File: src/rtl/cdb_arbiter.sv
`default_nettype none
// ============================================================================
//  Module   : cdb_arbiter
//  Purpose  : Round-robin Common Data Bus arbiter with register-file / memory
//             write-back decode for the Tomasulo core.
//  Revision : 1.0 - initial release
// ============================================================================
module cdb_arbiter #(
    parameter int NREQ  = 4,
    parameter int WIDTH = 16,
    parameter int TAGW  = 2
) (
    input  logic                  clk,
    input  logic                  rst_n,
    input  logic [NREQ-1:0]       req,
    input  logic [4*NREQ-1:0]     req_op,
    input  logic [3*NREQ-1:0]     req_dest,
    input  logic [WIDTH*NREQ-1:0] req_data,
    input  logic                  hold,
    output logic [NREQ-1:0]       grant,
    output logic                  cdb_valid,
    output logic [TAGW-1:0]       cdb_tag,
    output logic [WIDTH-1:0]      cdb_data,
    output logic                  rf_we,
    output logic [2:0]            rf_addr,
    output logic [WIDTH-1:0]      rf_data,
    output logic [5:0]            ld_addr,
    output logic                  mem_we,
    output logic [5:0]            mem_addr,
    output logic [2:0]            mem_src,
    output logic                  illegal_op
);

    localparam logic [3:0] c_OP_ADD = 4'b0000;
    localparam logic [3:0] c_OP_SUB = 4'b0001;
    localparam logic [3:0] c_OP_MUL = 4'b0100;
    localparam logic [3:0] c_OP_LD  = 4'b0010;
    localparam logic [3:0] c_OP_SD  = 4'b0011;

    typedef enum logic [0:0] {
        IDLE  = 1'b0,
        BCAST = 1'b1
    } state_t;

    state_t            r_state;
    state_t            w_nextState;
    logic [TAGW-1:0]   r_last;
    logic [TAGW-1:0]   w_winner;
    logic [TAGW-1:0]   w_idx;
    logic              w_found;
    logic              w_grantEn;
    logic [3:0]        w_op;
    logic [2:0]        w_dest;
    logic [WIDTH-1:0]  w_data;
    logic              w_isArith;
    logic              w_isLd;
    logic              w_isSd;

    logic [TAGW-1:0]   r_cdbTag;
    logic [WIDTH-1:0]  r_cdbData;
    logic              r_rfWe;
    logic [2:0]        r_rfAddr;
    logic [WIDTH-1:0]  r_rfData;
    logic [5:0]        r_ldAddr;
    logic              r_memWe;
    logic [5:0]        r_memAddr;
    logic [2:0]        r_memSrc;
    logic              r_illegal;

    // Scan from the farthest candidate back to the nearest so the nearest
    // requester after r_last is the one left standing.
    always_comb begin
        w_found  = 1'b0;
        w_winner = '0;
        w_idx    = '0;
        for (int i = NREQ; i >= 1; i--) begin
            w_idx = TAGW'((int'(r_last) + i) % NREQ);
            if (req[w_idx]) begin
                w_found  = 1'b1;
                w_winner = w_idx;
            end
        end
    end

    assign w_grantEn = rst_n & ~hold & w_found;
    assign grant     = w_grantEn ? (NREQ'(1) << w_winner) : '0;

    always_comb begin
        w_op   = '0;
        w_dest = '0;
        w_data = '0;
        for (int i = 0; i < NREQ; i++) begin
            if (TAGW'(i) == w_winner) begin
                w_op   = req_op[4*i +: 4];
                w_dest = req_dest[3*i +: 3];
                w_data = req_data[WIDTH*i +: WIDTH];
            end
        end
    end

    assign w_isArith = (w_op == c_OP_ADD) || (w_op == c_OP_SUB) || (w_op == c_OP_MUL);
    assign w_isLd    = (w_op == c_OP_LD);
    assign w_isSd    = (w_op == c_OP_SD);

    always_comb begin
        w_nextState = IDLE;
        if (w_grantEn) begin
            w_nextState = BCAST;
        end
    end

    always_ff @(posedge clk or negedge rst_n) begin
        if (!rst_n) begin
            r_state <= IDLE;
        end else begin
            r_state <= w_nextState;
        end
    end

    always_ff @(posedge clk or negedge rst_n) begin
        if (!rst_n) begin
            r_last    <= TAGW'(NREQ - 1);
            r_cdbTag  <= '0;
            r_cdbData <= '0;
            r_rfWe    <= 1'b0;
            r_rfAddr  <= '0;
            r_rfData  <= '0;
            r_ldAddr  <= '0;
            r_memWe   <= 1'b0;
            r_memAddr <= '0;
            r_memSrc  <= '0;
            r_illegal <= 1'b0;
        end else begin
            r_rfWe  <= 1'b0;
            r_memWe <= 1'b0;
            if (w_grantEn) begin
                r_last    <= w_winner;
                r_cdbTag  <= w_winner;
                r_cdbData <= w_data;
                if (w_isArith || w_isLd) begin
                    // There is no R0, so a zero destination broadcasts only.
                    r_rfWe   <= (w_dest != 3'd0);
                    r_rfAddr <= w_dest;
                    r_rfData <= w_data;
                end
                if (w_isLd) begin
                    r_ldAddr <= w_data[5:0];
                end
                if (w_isSd) begin
                    r_memWe   <= 1'b1;
                    r_memAddr <= w_data[5:0];
                    r_memSrc  <= w_dest;
                end
                if (!(w_isArith || w_isLd || w_isSd)) begin
                    r_illegal <= 1'b1;
                end
            end
        end
    end

    assign cdb_valid  = (r_state == BCAST);
    assign cdb_tag    = r_cdbTag;
    assign cdb_data   = r_cdbData;
    assign rf_we      = r_rfWe;
    assign rf_addr    = r_rfAddr;
    assign rf_data    = r_rfData;
    assign ld_addr    = r_ldAddr;
    assign mem_we     = r_memWe;
    assign mem_addr   = r_memAddr;
    assign mem_src    = r_memSrc;
    assign illegal_op = r_illegal;

endmodule
`default_nettype wire

File: config.mk
export PLATFORM = ihp-sg13g2
export DESIGN_NAME = cdb_arbiter
export DESIGN_NICKNAME = d
export VERILOG_FILES = /design/src/rtl/cdb_arbiter.sv
export SDC_FILE = /design/constraint.sdc
export NUM_CORES = 1
export LEC_CHECK = 0
export ABC_AREA = 1
export BUFFER_PORTS_ARGS = -buffer_cell sg13g2_buf_2
export CORE_ASPECT_RATIO = 1.2
export CORE_MARGIN = 20
export CORE_UTILIZATION = 50
export CTS_CLUSTER_DIAMETER = 100
export DETAILED_ROUTE_END_ITERATION = 8
export GPL_ROUTABILITY_DRIVEN = 0
export PLACE_DENSITY = 0.84
export SLEW_MARGIN = 20
export SYNTH_ARGS = -nofsm -noshare
export SYNTH_HDL_FRONTEND = slang
export SYNTH_SLANG_ARGS = --single-unit
export TNS_END_PERCENT = 5
File: constraint.sdc
create_clock -name clk -period 3.5 [get_ports clk]
set_clock_uncertainty 0.05 [all_clocks]
set_input_delay 0.175 -clock clk [delete_from_list [all_inputs] [get_ports clk]]
set_output_delay 0.175 -clock clk [all_outputs]
set_load 0.01 [all_outputs]
==> results of run 1 <==
-- cells by family after synthesis --
| family | synth area share [%] |
|---|---|
| muxes | 3.20 |
| xor gates and xnor gates | 0.256 |
| and+or+nand+nor | 29.6 |
| DFF | 50.1 |
| AOI/OAI and AO/OA | 10.5 |
| buffers and inverters | 6.31 |
-- metrics by stage --
stage	std cells	utilization [%]	setup slack, ns	cell area (sq um)
4_1_cts	590	69.1	0.930	7600
2_1_floorplan	393	-	1.77	5670
3_3_place_gp	567	65.2	1.15	7170
5_1_grt	590	69.1	0.634	7600
6_report	590	69.1	0.896	7600
3_5_place_dp	567	65.2	0.957	7170
-- cell usage after synthesis (2+ instances only) --
cell type,count,area [sq um]
nand2_1,120,871
dfrbpq_1,58,2840
nand3_1,37,336
nor2_1,33,240
inv_1,32,174
a22oi_1,26,282
o21ai_1,16,145
a21oi_1,14,127
buf_1,12,87.1
mux2_1,10,181
nor2b_1,10,90.7
nand2_2,5,54.4
nor3_1,5,45.4
buf_2,3,27.2
a21o_1,2,25.4
buf_8,2,47.2
nand2b_1,2,18.1
-- worst paths after layout --
kind                               from           end  slack, ns  depth (start not counted)
max                           r_last[0]   rf_data[11]       0.90                         20
min                               rst_n   cdb_data[2]       0.03                          1
max reg2reg                   r_last[0]   rf_data[11]       0.90                         20
min reg2reg                 mem_addr[4]   mem_addr[4]       0.24                          2
max in group asynchronous         rst_n  cdb_data[10]       2.31                          6
min in group clk           req_data[11]  cdb_data[11]       0.10                          4
-- flip-flops by register name (all words and copies together) (netlist names) --
signal / count
mem_addr: 6
rf_data: 16
mem_src: 3
r_last: 2
ld_addr: 6
mem_we: 1
cdb_valid: 1
cdb_data: 16
cdb_tag: 2
rf_we: 1
rf_addr: 3
illegal_op: 1
-- cell type report --
type	count	area share, %
clock buffers	17	5.16
inverters	33	2.39
repair buffers	192	22.1
multi-input cells	284	32.5
clock inverters	6	0.430
flip-flops and latches	58	37.4
-- metal layers --
layer	vias to the layer above	wire, microns	GRT usage, %
Metal3	135	6200	13.9
Metal4	0	872	0.157
Metal1	1723	-	-
Metal5	-	0	0
Metal2	1553	8040	27.0
==> flow_metrics.py, run 1 <==
metrics = {
    "die": {
        "coreArea_sq_um": 11000,
        "start_util_pct": 51.6,
        "die_y_microns": 157,
        "rows": 30,
        "dieArea_sq_um": 21500,
        "io_pins": 159,
        "taps": 0,
        "die_w_microns": 137,
    },
    "timing": {
        "period_needed_ns": 2.60,
        "drv_fanout": 1,
        "fin_crit_sh_pct": 74.4,
        "finalSetupTns_ns": 0,
        "finalHoldViolCount": 0,
        "max_slew_margin_pct": 84.9,
        "rsz0062_at_grt": "no",
        "worst_pin_slew_ns": 0.378,
        "whs_ns": 0.0254,
        "report.final.slew_viol_count": 0,
        "setup_viol": 0,
        "fmax_ghz": 0.384,
    },
    "global_route": {
        "grt_usage_pct": 9.77,
        "overflow": 0,
        "grt_pass1_wl_mm": 22.7,
        "antenna_found_initial": 0,
        "grt_max_degree": 17,
        "grt_pass1_vias": 3338,
    },
    "final_layout": {
        "n_fill_cell": 571,
        "area_growth_pct": 34.0,
        "n_antenna_cell": 0,
        "final_cell_mix": "158 x buf_2, 120 x nand2_1, 58 x dfrbpq_1",
        "regArea_sq_um": 2840,
        "layout-drive-gt1-share_pct": 31.0,
        "multi_input_area_sq_um": 2470,
        "mostFrequentLayoutCell": "buf_2",
        "fin_nets": 685,
    },
    "cts": {
        "ctsHoldBuffers": 0,
        "cts.sinks": 58,
        "cts_max_path_buffers": 2,
        "cts_setup_buffers": 0,
        "cts_root_buf": "buf_4",
        "clock_latency_ns": 0.33,
        "cts_tree": "done",
        "cts_inserted_buffers": 17,
        "path_clk_slew_ns": 0.03,
        "ctsResizeCount": 0,
        "h-tree-depth": 4,
    },
    "route": {
        "drc_errors": 0,
        "postRouteAntennaNets": 0,
        "drt_iter0_drc": 184,
        "post_drt_wl_per_cell_microns": 25.6,
        "dr_total_vias": 3411,
        "wl_mm": 15.1,
        "vias_per_cell": 5.78,
        "firstDrtPassIters": 4,
    },
    "critical_path": {
        "timing_worst_setup_path_type": "reg2reg",
        "critPathArrivalTime_ns": 2.76,
        "path_max_fanout": 8,
        "crit_buf_inv": 5,
        "worst_path_max_delay_cell": "nand3_1",
        "worstSetupEndpointType": "flop",
        "cp-start-kind": "flop",
        "slowest_delay_ns": 0.24,
        "path_cells": "buf_1, inv_2, nand2_1, nand2_1, nor2_1, nor2_2, nand2_1, nand2_1, nand2_2, buf_1, nor2_1, nand2_1, nand2_1, nor3_1, nand3_1, nand2_2, buf_1, buf_1, nand2_1, nand2_1",
        "crit_required_ns": 3.66,
        "crit_top_cell": "nand2_1",
        "cpLargestDelayFamily": "simple AND/OR/NAND/NOR gates",
    },
    "logic_synthesis": {
        "syn_inst": 393,
        "synth_seq_area_share_pct": 50.1,
        "synth_area_sq_um": 5670,
        "synth_cell_types": 23,
        "syn_avg_cell_area_sq_um": 14.4,
        "ys.flop_type": "dfrbpq_1",
        "yosys_warnings": 1,
        "syn-num-nets": 492,
        "ys_ff_latch": 58,
    },
    "outcome": {
        "violations": "max-fanout violations",
        "outcome": "complete, but fails checks",
    },
    "min_path": {
        "hp-class": "in2async",
    },
    "flow_run": {
        "max_cap_viol_count": 0,
    },
    "placed_design": {
        "io_buffers": 158,
        "dp_hpwl_mm": 12.7,
    },
}
Power of run 1 is left out: the tool's default activity adds up to more than one toggle a clock period on the data nets, which glitch-free logic cannot reach.
==> inputs of run 2 (changes only) <==
Settings changed: ABC_AREA 1 to 0, CORE_UTILIZATION 50 to 43, PLACE_DENSITY 0.84 to 0.78.
Clock period 3.5 ns to 2.18 ns, I/O delays scaled along.
==> flow_metrics.py, run 2 <==
metrics = {
    "outcome": {
        "outcome": "complete, but fails checks",
        "violations": "max-fanout violations",
    },
    "final_layout": {
        "n_fill_cell": 582,
        "n_antenna_cell": 0,
        "multi_input_area_sq_um": 2210,
        "instances_no_fill": 388,
        "fin_nets": 483,
        "layout-drive-gt1-share_pct": 45.6,
        "area_growth_pct": 36.8,
        "mostFrequentLayoutCell": "buf_2",
        "regArea_sq_um": 2840,
        "final_cell_mix": "158 x buf_2, 58 x dfrbpq_1, 52 x mux2_1",
        "stdcell_area_sq_um": 7160,
    },
    "route": {
        "drt_iter0_drc": 91,
        "vias_per_cell": 5.57,
        "wl_mm": 13.0,
        "post_drt_wl_per_cell_microns": 33.6,
        "drc_errors": 0,
        "postRouteAntennaNets": 0,
        "firstDrtPassIters": 4,
        "dr_total_vias": 2162,
    },
    "cts": {
        "cts.sinks": 58,
        "cts_max_path_buffers": 2,
        "ctsResizeCount": 0,
        "h-tree-depth": 4,
        "cts_tree": "done",
        "clock_latency_ns": 0.33,
        "cts_inserted_buffers": 17,
        "cts_root_buf": "buf_4",
        "path_clk_slew_ns": 0.03,
    },
    "die": {
        "rows": 31,
        "die_y_microns": 161,
        "io_pins": 159,
        "taps": 0,
        "coreArea_sq_um": 11800,
        "start_util_pct": 44.5,
        "die_w_microns": 141,
        "dieArea_sq_um": 22600,
    },
    "timing": {
        "finalHoldViolCount": 0,
        "finalSetupTns_ns": 0,
        "max_slew_margin_pct": 81.5,
        "rsz0062_at_grt": "no",
        "whs_ns": 0.0585,
        "fin_crit_sh_pct": 91.0,
        "period_needed_ns": 1.98,
        "report.final.slew_viol_count": 0,
        "setup_slack_ns": 0.196,
        "setup_viol": 0,
        "drv_fanout": 1,
        "fmax_ghz": 0.504,
        "worst_pin_slew_ns": 0.465,
    },
    "power_and_ir_drop": {
        "seq_power_share_pct": 51.9,
        "swShare_pct": 21.9,
        "combPwrFrac_pct": 27.3,
        "power_density_nw_per_um2": 577,
        "leakagePower_nw": 343,
        "p_sw_w": 0.000903,
        "p_int_w": 0.00323,
        "ir_drop_mv": 6.43,
        "clock_power_share_pct": 20.7,
    },
    "global_route": {
        "overflow": 0,
        "grt_usage_pct": 8.01,
        "antenna_found_initial": 0,
        "grt_max_degree": 17,
        "grt_pass1_vias": 2412,
        "grt_pass1_wl_mm": 18.8,
    },
    "logic_synthesis": {
        "post-synth-top-area-cell": "dfrbpq_1",
        "syn_inst": 192,
        "syn-num-nets": 291,
        "synthMuxAreaShare_pct": 35.5,
        "synthTopCellsByCount": "58 x dfrbpq_1, 52 x mux2_1, 24 x mux4_1, 9 x inv_1, 7 x o21ai_1",
        "synth_comb_area_leader": "multiplexers",
        "synth-simple-area-share_pct": 4.82,
        "synth_cell_types": 24,
        "yosys_warnings": 1,
        "syn_avg_cell_area_sq_um": 27.3,
        "ys.flop_type": "dfrbpq_1",
        "synth_top_area_share_pct": 54.3,
        "ys_top_cells_by_area": "dfrbpq_1 54%, mux2_1 18%, mux4_1 17%, o21ai_1 1.2%, buf_4 1.1%",
        "yosysMostFrequentCell": "dfrbpq_1",
        "synth_compound_gate_area_share_pct": 1.84,
        "synth_seq_area_share_pct": 54.3,
        "synth_area_sq_um": 5230,
        "ys_ff_latch": 58,
        "synth_xor_area_share_pct": 0,
    },
    "critical_path": {
        "path_max_fanout": 7,
        "slowest_delay_ns": 0.39,
        "worstSetupEndpointType": "flop",
        "crit_required_ns": 2.34,
        "critPathArrivalTime_ns": 2.14,
        "timing_worst_setup_path_type": "reg2reg",
        "crit_buf_inv": 1,
        "worst_path_max_delay_cell": "mux4_1",
        "worstSetupStartpoint": "r_last[1]",
        "cpLargestDelayFamily": "compound AO/OA/AOI/OAI gates",
        "cp-start-kind": "flop",
        "path_cells": "nand2b_1, a21oi_1, o21ai_1, mux4_1, o21ai_1, nand3_1, buf_1, mux2_1",
        "r2r-start": "r_last[1]",
        "crit_top_cell": "o21ai_1",
    },
    "placed_design": {
        "numPlacedInstances": 364,
        "pre_cts_slack_ns": 0.200,
        "io_buffers": 158,
        "dp_hpwl_mm": 11.1,
        "post_dp_cell_area_sq_um": 6720,
    },
    "flow_run": {
        "max_cap_viol_count": 0,
    },
    "min_path": {
        "worstHoldStart": "hold",
        "hp-class": "in2reg",
    },
}
[run 2: logic make-up (layout without fill, tap and decap cells)]
logic type | count (synthesis) | in the layout
buf+inv | 21 | 217
simple gates | 27 | 27
compound gates | 10 | 10
flops | 58 | 58
mux | 76 | 76
[run 2: what timing repair did]
item                                   CTS  global route
endpoints found under the hold margin    3             0
setup buffers                            0             0
hold buffers                             1             0
[run 2: metrics by stage]
stage                     power [W]  utilization, %
after global placement      0.00328            57.2
after detailed placement    0.00331            57.2
after global routing        0.00432            60.9
after floorplan             0.00277               -
after CTS                   0.00418            60.9
final                       0.00413            60.9
[run 2: power by group through the flow]
stage	Sequential [W]	Clock, W	Combinational (W)
after floorplan	0.00221	0	0.000558
after global placement	0.00216	0	0.00112
after detailed placement	0.00216	0	0.00114
after CTS	0.00215	0.000875	0.00115
after global routing	0.00218	0.000929	0.00121
final	0.00214	0.000857	0.00113
[run 2: path summary, 6_finish.rpt]
check / cells after the start / slack [ns] / endpoint
worst max register to register: 8 / 0.20 / rf_data[3]
max in group asynchronous: 5 / 1.06 / rf_data[4]
min in group asynchronous: 2 / 0.34 / illegal_op
worst min-delay path: 4 / 0.06 / r_last[0]
worst max-delay path: 8 / 0.20 / rf_data[3]
worst min register to register: 1 / 0.24 / illegal_op
[run 2: final cells by class]
cell class | instances | area share (%)
Sequential cell | 58 | 39.7
Multi-Input combinational cell | 113 | 30.8
Timing Repair Buffer | 185 | 22.9
Clock buffer | 17 | 5.47
Inverter | 9 | 0.684
Clock inverter | 6 | 0.456
[run 2: layer usage]
| metal | vias to the layer above | track usage (%) | routed length (microns) |
|---|---|---|---|
| Metal5 | - | 0 | 0 |
| Metal4 | 0 | 0 | 84 |
| Metal3 | 19 | 13.1 | 6020 |
| Metal2 | 967 | 19.7 | 6940 |
| Metal1 | 1176 | - | - |
[run 2: worst register-to-register path, delay by kind of cell (launching register included)]
kind	cells	stage delay, ns
simple gates	2	0.24
buf+inv	1	0.21
compound gates	3	0.57
mux	2	0.56
flops	1	0.23
No activity file was read; power rests on OpenSTA's default activity.
==> inputs of run 3 (changes only) <==
Settings changed: HOLD_SLACK_MARGIN set to 0.12.
==> flow_metrics.py, run 3 (synthesis results as in run 2) <==
metrics = {
    "timing": {
        "period_needed_ns": 1.98,
        "fmax_ghz": 0.505,
        "fin_crit_sh_pct": 90.9,
        "finalSetupTns_ns": 0,
        "max_slew_margin_pct": 87.5,
        "finalHoldViolCount": 0,
        "report.final.slew_viol_count": 0,
        "worst_pin_slew_ns": 0.314,
        "setup_viol": 0,
        "drv_fanout": 1,
        "whs_ns": 0.133,
        "rsz0062_at_grt": "no",
        "setup_slack_ns": 0.198,
    },
    "global_route": {
        "overflow": 0,
        "grt_max_degree": 17,
        "grt_pass1_vias": 2549,
        "antenna_found_initial": 0,
        "grt_usage_pct": 8.48,
        "grt_pass1_wl_mm": 20.1,
    },
    "die": {
        "coreArea_sq_um": 11800,
        "die_w_microns": 141,
        "die_y_microns": 161,
        "io_pins": 159,
        "dieArea_sq_um": 22600,
        "taps": 0,
        "rows": 31,
        "start_util_pct": 44.5,
    },
    "placed_design": {
        "pre_cts_slack_ns": 0.200,
        "io_buffers": 158,
        "dp_hpwl_mm": 11.1,
        "numPlacedInstances": 364,
    },
    "final_layout": {
        "instances_no_fill": 422,
        "area_growth_pct": 47.4,
        "final_cell_mix": "159 x buf_2, 58 x dfrbpq_1, 52 x mux2_1",
        "mostFrequentLayoutCell": "buf_2",
        "layout-drive-gt1-share_pct": 42.4,
        "n_antenna_cell": 0,
        "fin_nets": 517,
    },
    "power_and_ir_drop": {
        "ir_drop_mv": 4.97,
        "power_density_nw_per_um2": 545,
        "power_w": 0.00421,
        "leakagePower_nw": 325,
    },
    "cts": {
        "cts_inserted_buffers": 17,
        "cts.sinks": 58,
        "ctsResizeCount": 0,
        "clock_latency_ns": 0.33,
        "cts_root_buf": "buf_4",
        "h-tree-depth": 4,
        "cts_max_path_buffers": 2,
        "path_clk_slew_ns": 0.03,
        "cts_tree": "done",
    },
    "route": {
        "firstDrtPassIters": 4,
        "dr_total_vias": 2302,
        "drt_iter0_drc": 89,
        "postRouteAntennaNets": 0,
        "post_drt_wl_per_cell_microns": 32.7,
        "vias_per_cell": 5.45,
        "drc_errors": 0,
        "wl_mm": 13.8,
    },
    "critical_path": {
        "crit_required_ns": 2.34,
        "path_max_fanout": 8,
        "critPathArrivalTime_ns": 2.14,
        "timing_worst_setup_path_type": "reg2reg",
        "cp-start-kind": "flop",
        "worstSetupEndpointType": "flop",
    },
    "outcome": {
        "violations": "max-fanout violations",
        "outcome": "complete, but fails checks",
    },
    "min_path": {
        "hp-class": "in2reg",
    },
    "flow_run": {
        "max_cap_viol_count": 0,
    },
}
-- run 3: changes by cell type in the layout (fill, tap and decap cells not counted), sizes merged --
| cell | delta |
|---|---|
| dlygate4sd3 | +32 |
| buf | +2 |
-- run 3: worst max-delay path: stages, from the launching register on --
cell           delay (ns)
dfrbpq_1             0.22
nand2b_1             0.12
o21ai_1              0.11
nand2b_1             0.22
buf_1                0.33
mux4_1               0.31
dlygate4sd3_1        0.40
mux2_1               0.12
-- run 3: layout make-up --
| class | instances | area, sq um |
|---|---|---|
| Clock buffer | 17 | 392 |
| Clock inverter | 6 | 32.7 |
| Fill cell | 533 | 4040 |
| Inverter | 9 | 49.0 |
| Multi-Input combinational cell | 113 | 2210 |
| Sequential cell | 58 | 2840 |
| Timing Repair Buffer | 219 | 2190 |
-- run 3: metrics by stage --
| step | utilization, % | instance area, sq um |
|---|---|---|
| floorplan | - | 5230 |
| detailed placement | 57.2 | 6720 |
| CTS | 65.3 | 7680 |
| global route | 65.6 | 7710 |
| global placement | 57.2 | 6720 |
| finish | 65.6 | 7710 |
-- run 3: report_power, final --
| group | internal (W) | total (W) | switching (W) |
|---|---|---|---|
| clock | 0.000559 | 0.000857 | 0.000298 |
| sequential | 0.00200 | 0.00215 | 0.000142 |
| combinational | 0.000727 | 0.00120 | 0.000478 |
| total | 0.00329 | 0.00421 | 0.000918 |
-- run 3: path summary, 6_finish.rpt --
kind | cells past startpoint | slack (ns) | from | to
max in group asynchronous | 5 | 1.05 | rst_n | rf_data[4]
worst max-delay path | 7 | 0.20 | r_last[1] | rf_data[8]
worst min-delay path | 3 | 0.13 | req_data[47] | cdb_data[15]
worst max register to register | 7 | 0.20 | r_last[1] | rf_data[8]
min in group asynchronous | 2 | 0.34 | rst_n | illegal_op
worst min register to register | 1 | 0.24 | illegal_op | illegal_op
-- run 3: timing repair --
| item | in CTS | in global routing |
|---|---|---|
| endpoints found under the hold margin | 25 | 0 |
| hold buffers | 33 | 0 |
| setup endpoints to repair | 0 | 10 |
| setup buffers | 0 | 2 |
-- run 3: layer usage --
layer,GRT usage (%),vias up,wire length (microns)
Metal2,21.6,1040,7590
Metal3,13.3,16,6140
Metal1,-,1246,-
Metal5,0,-,0
Metal4,0,0,78
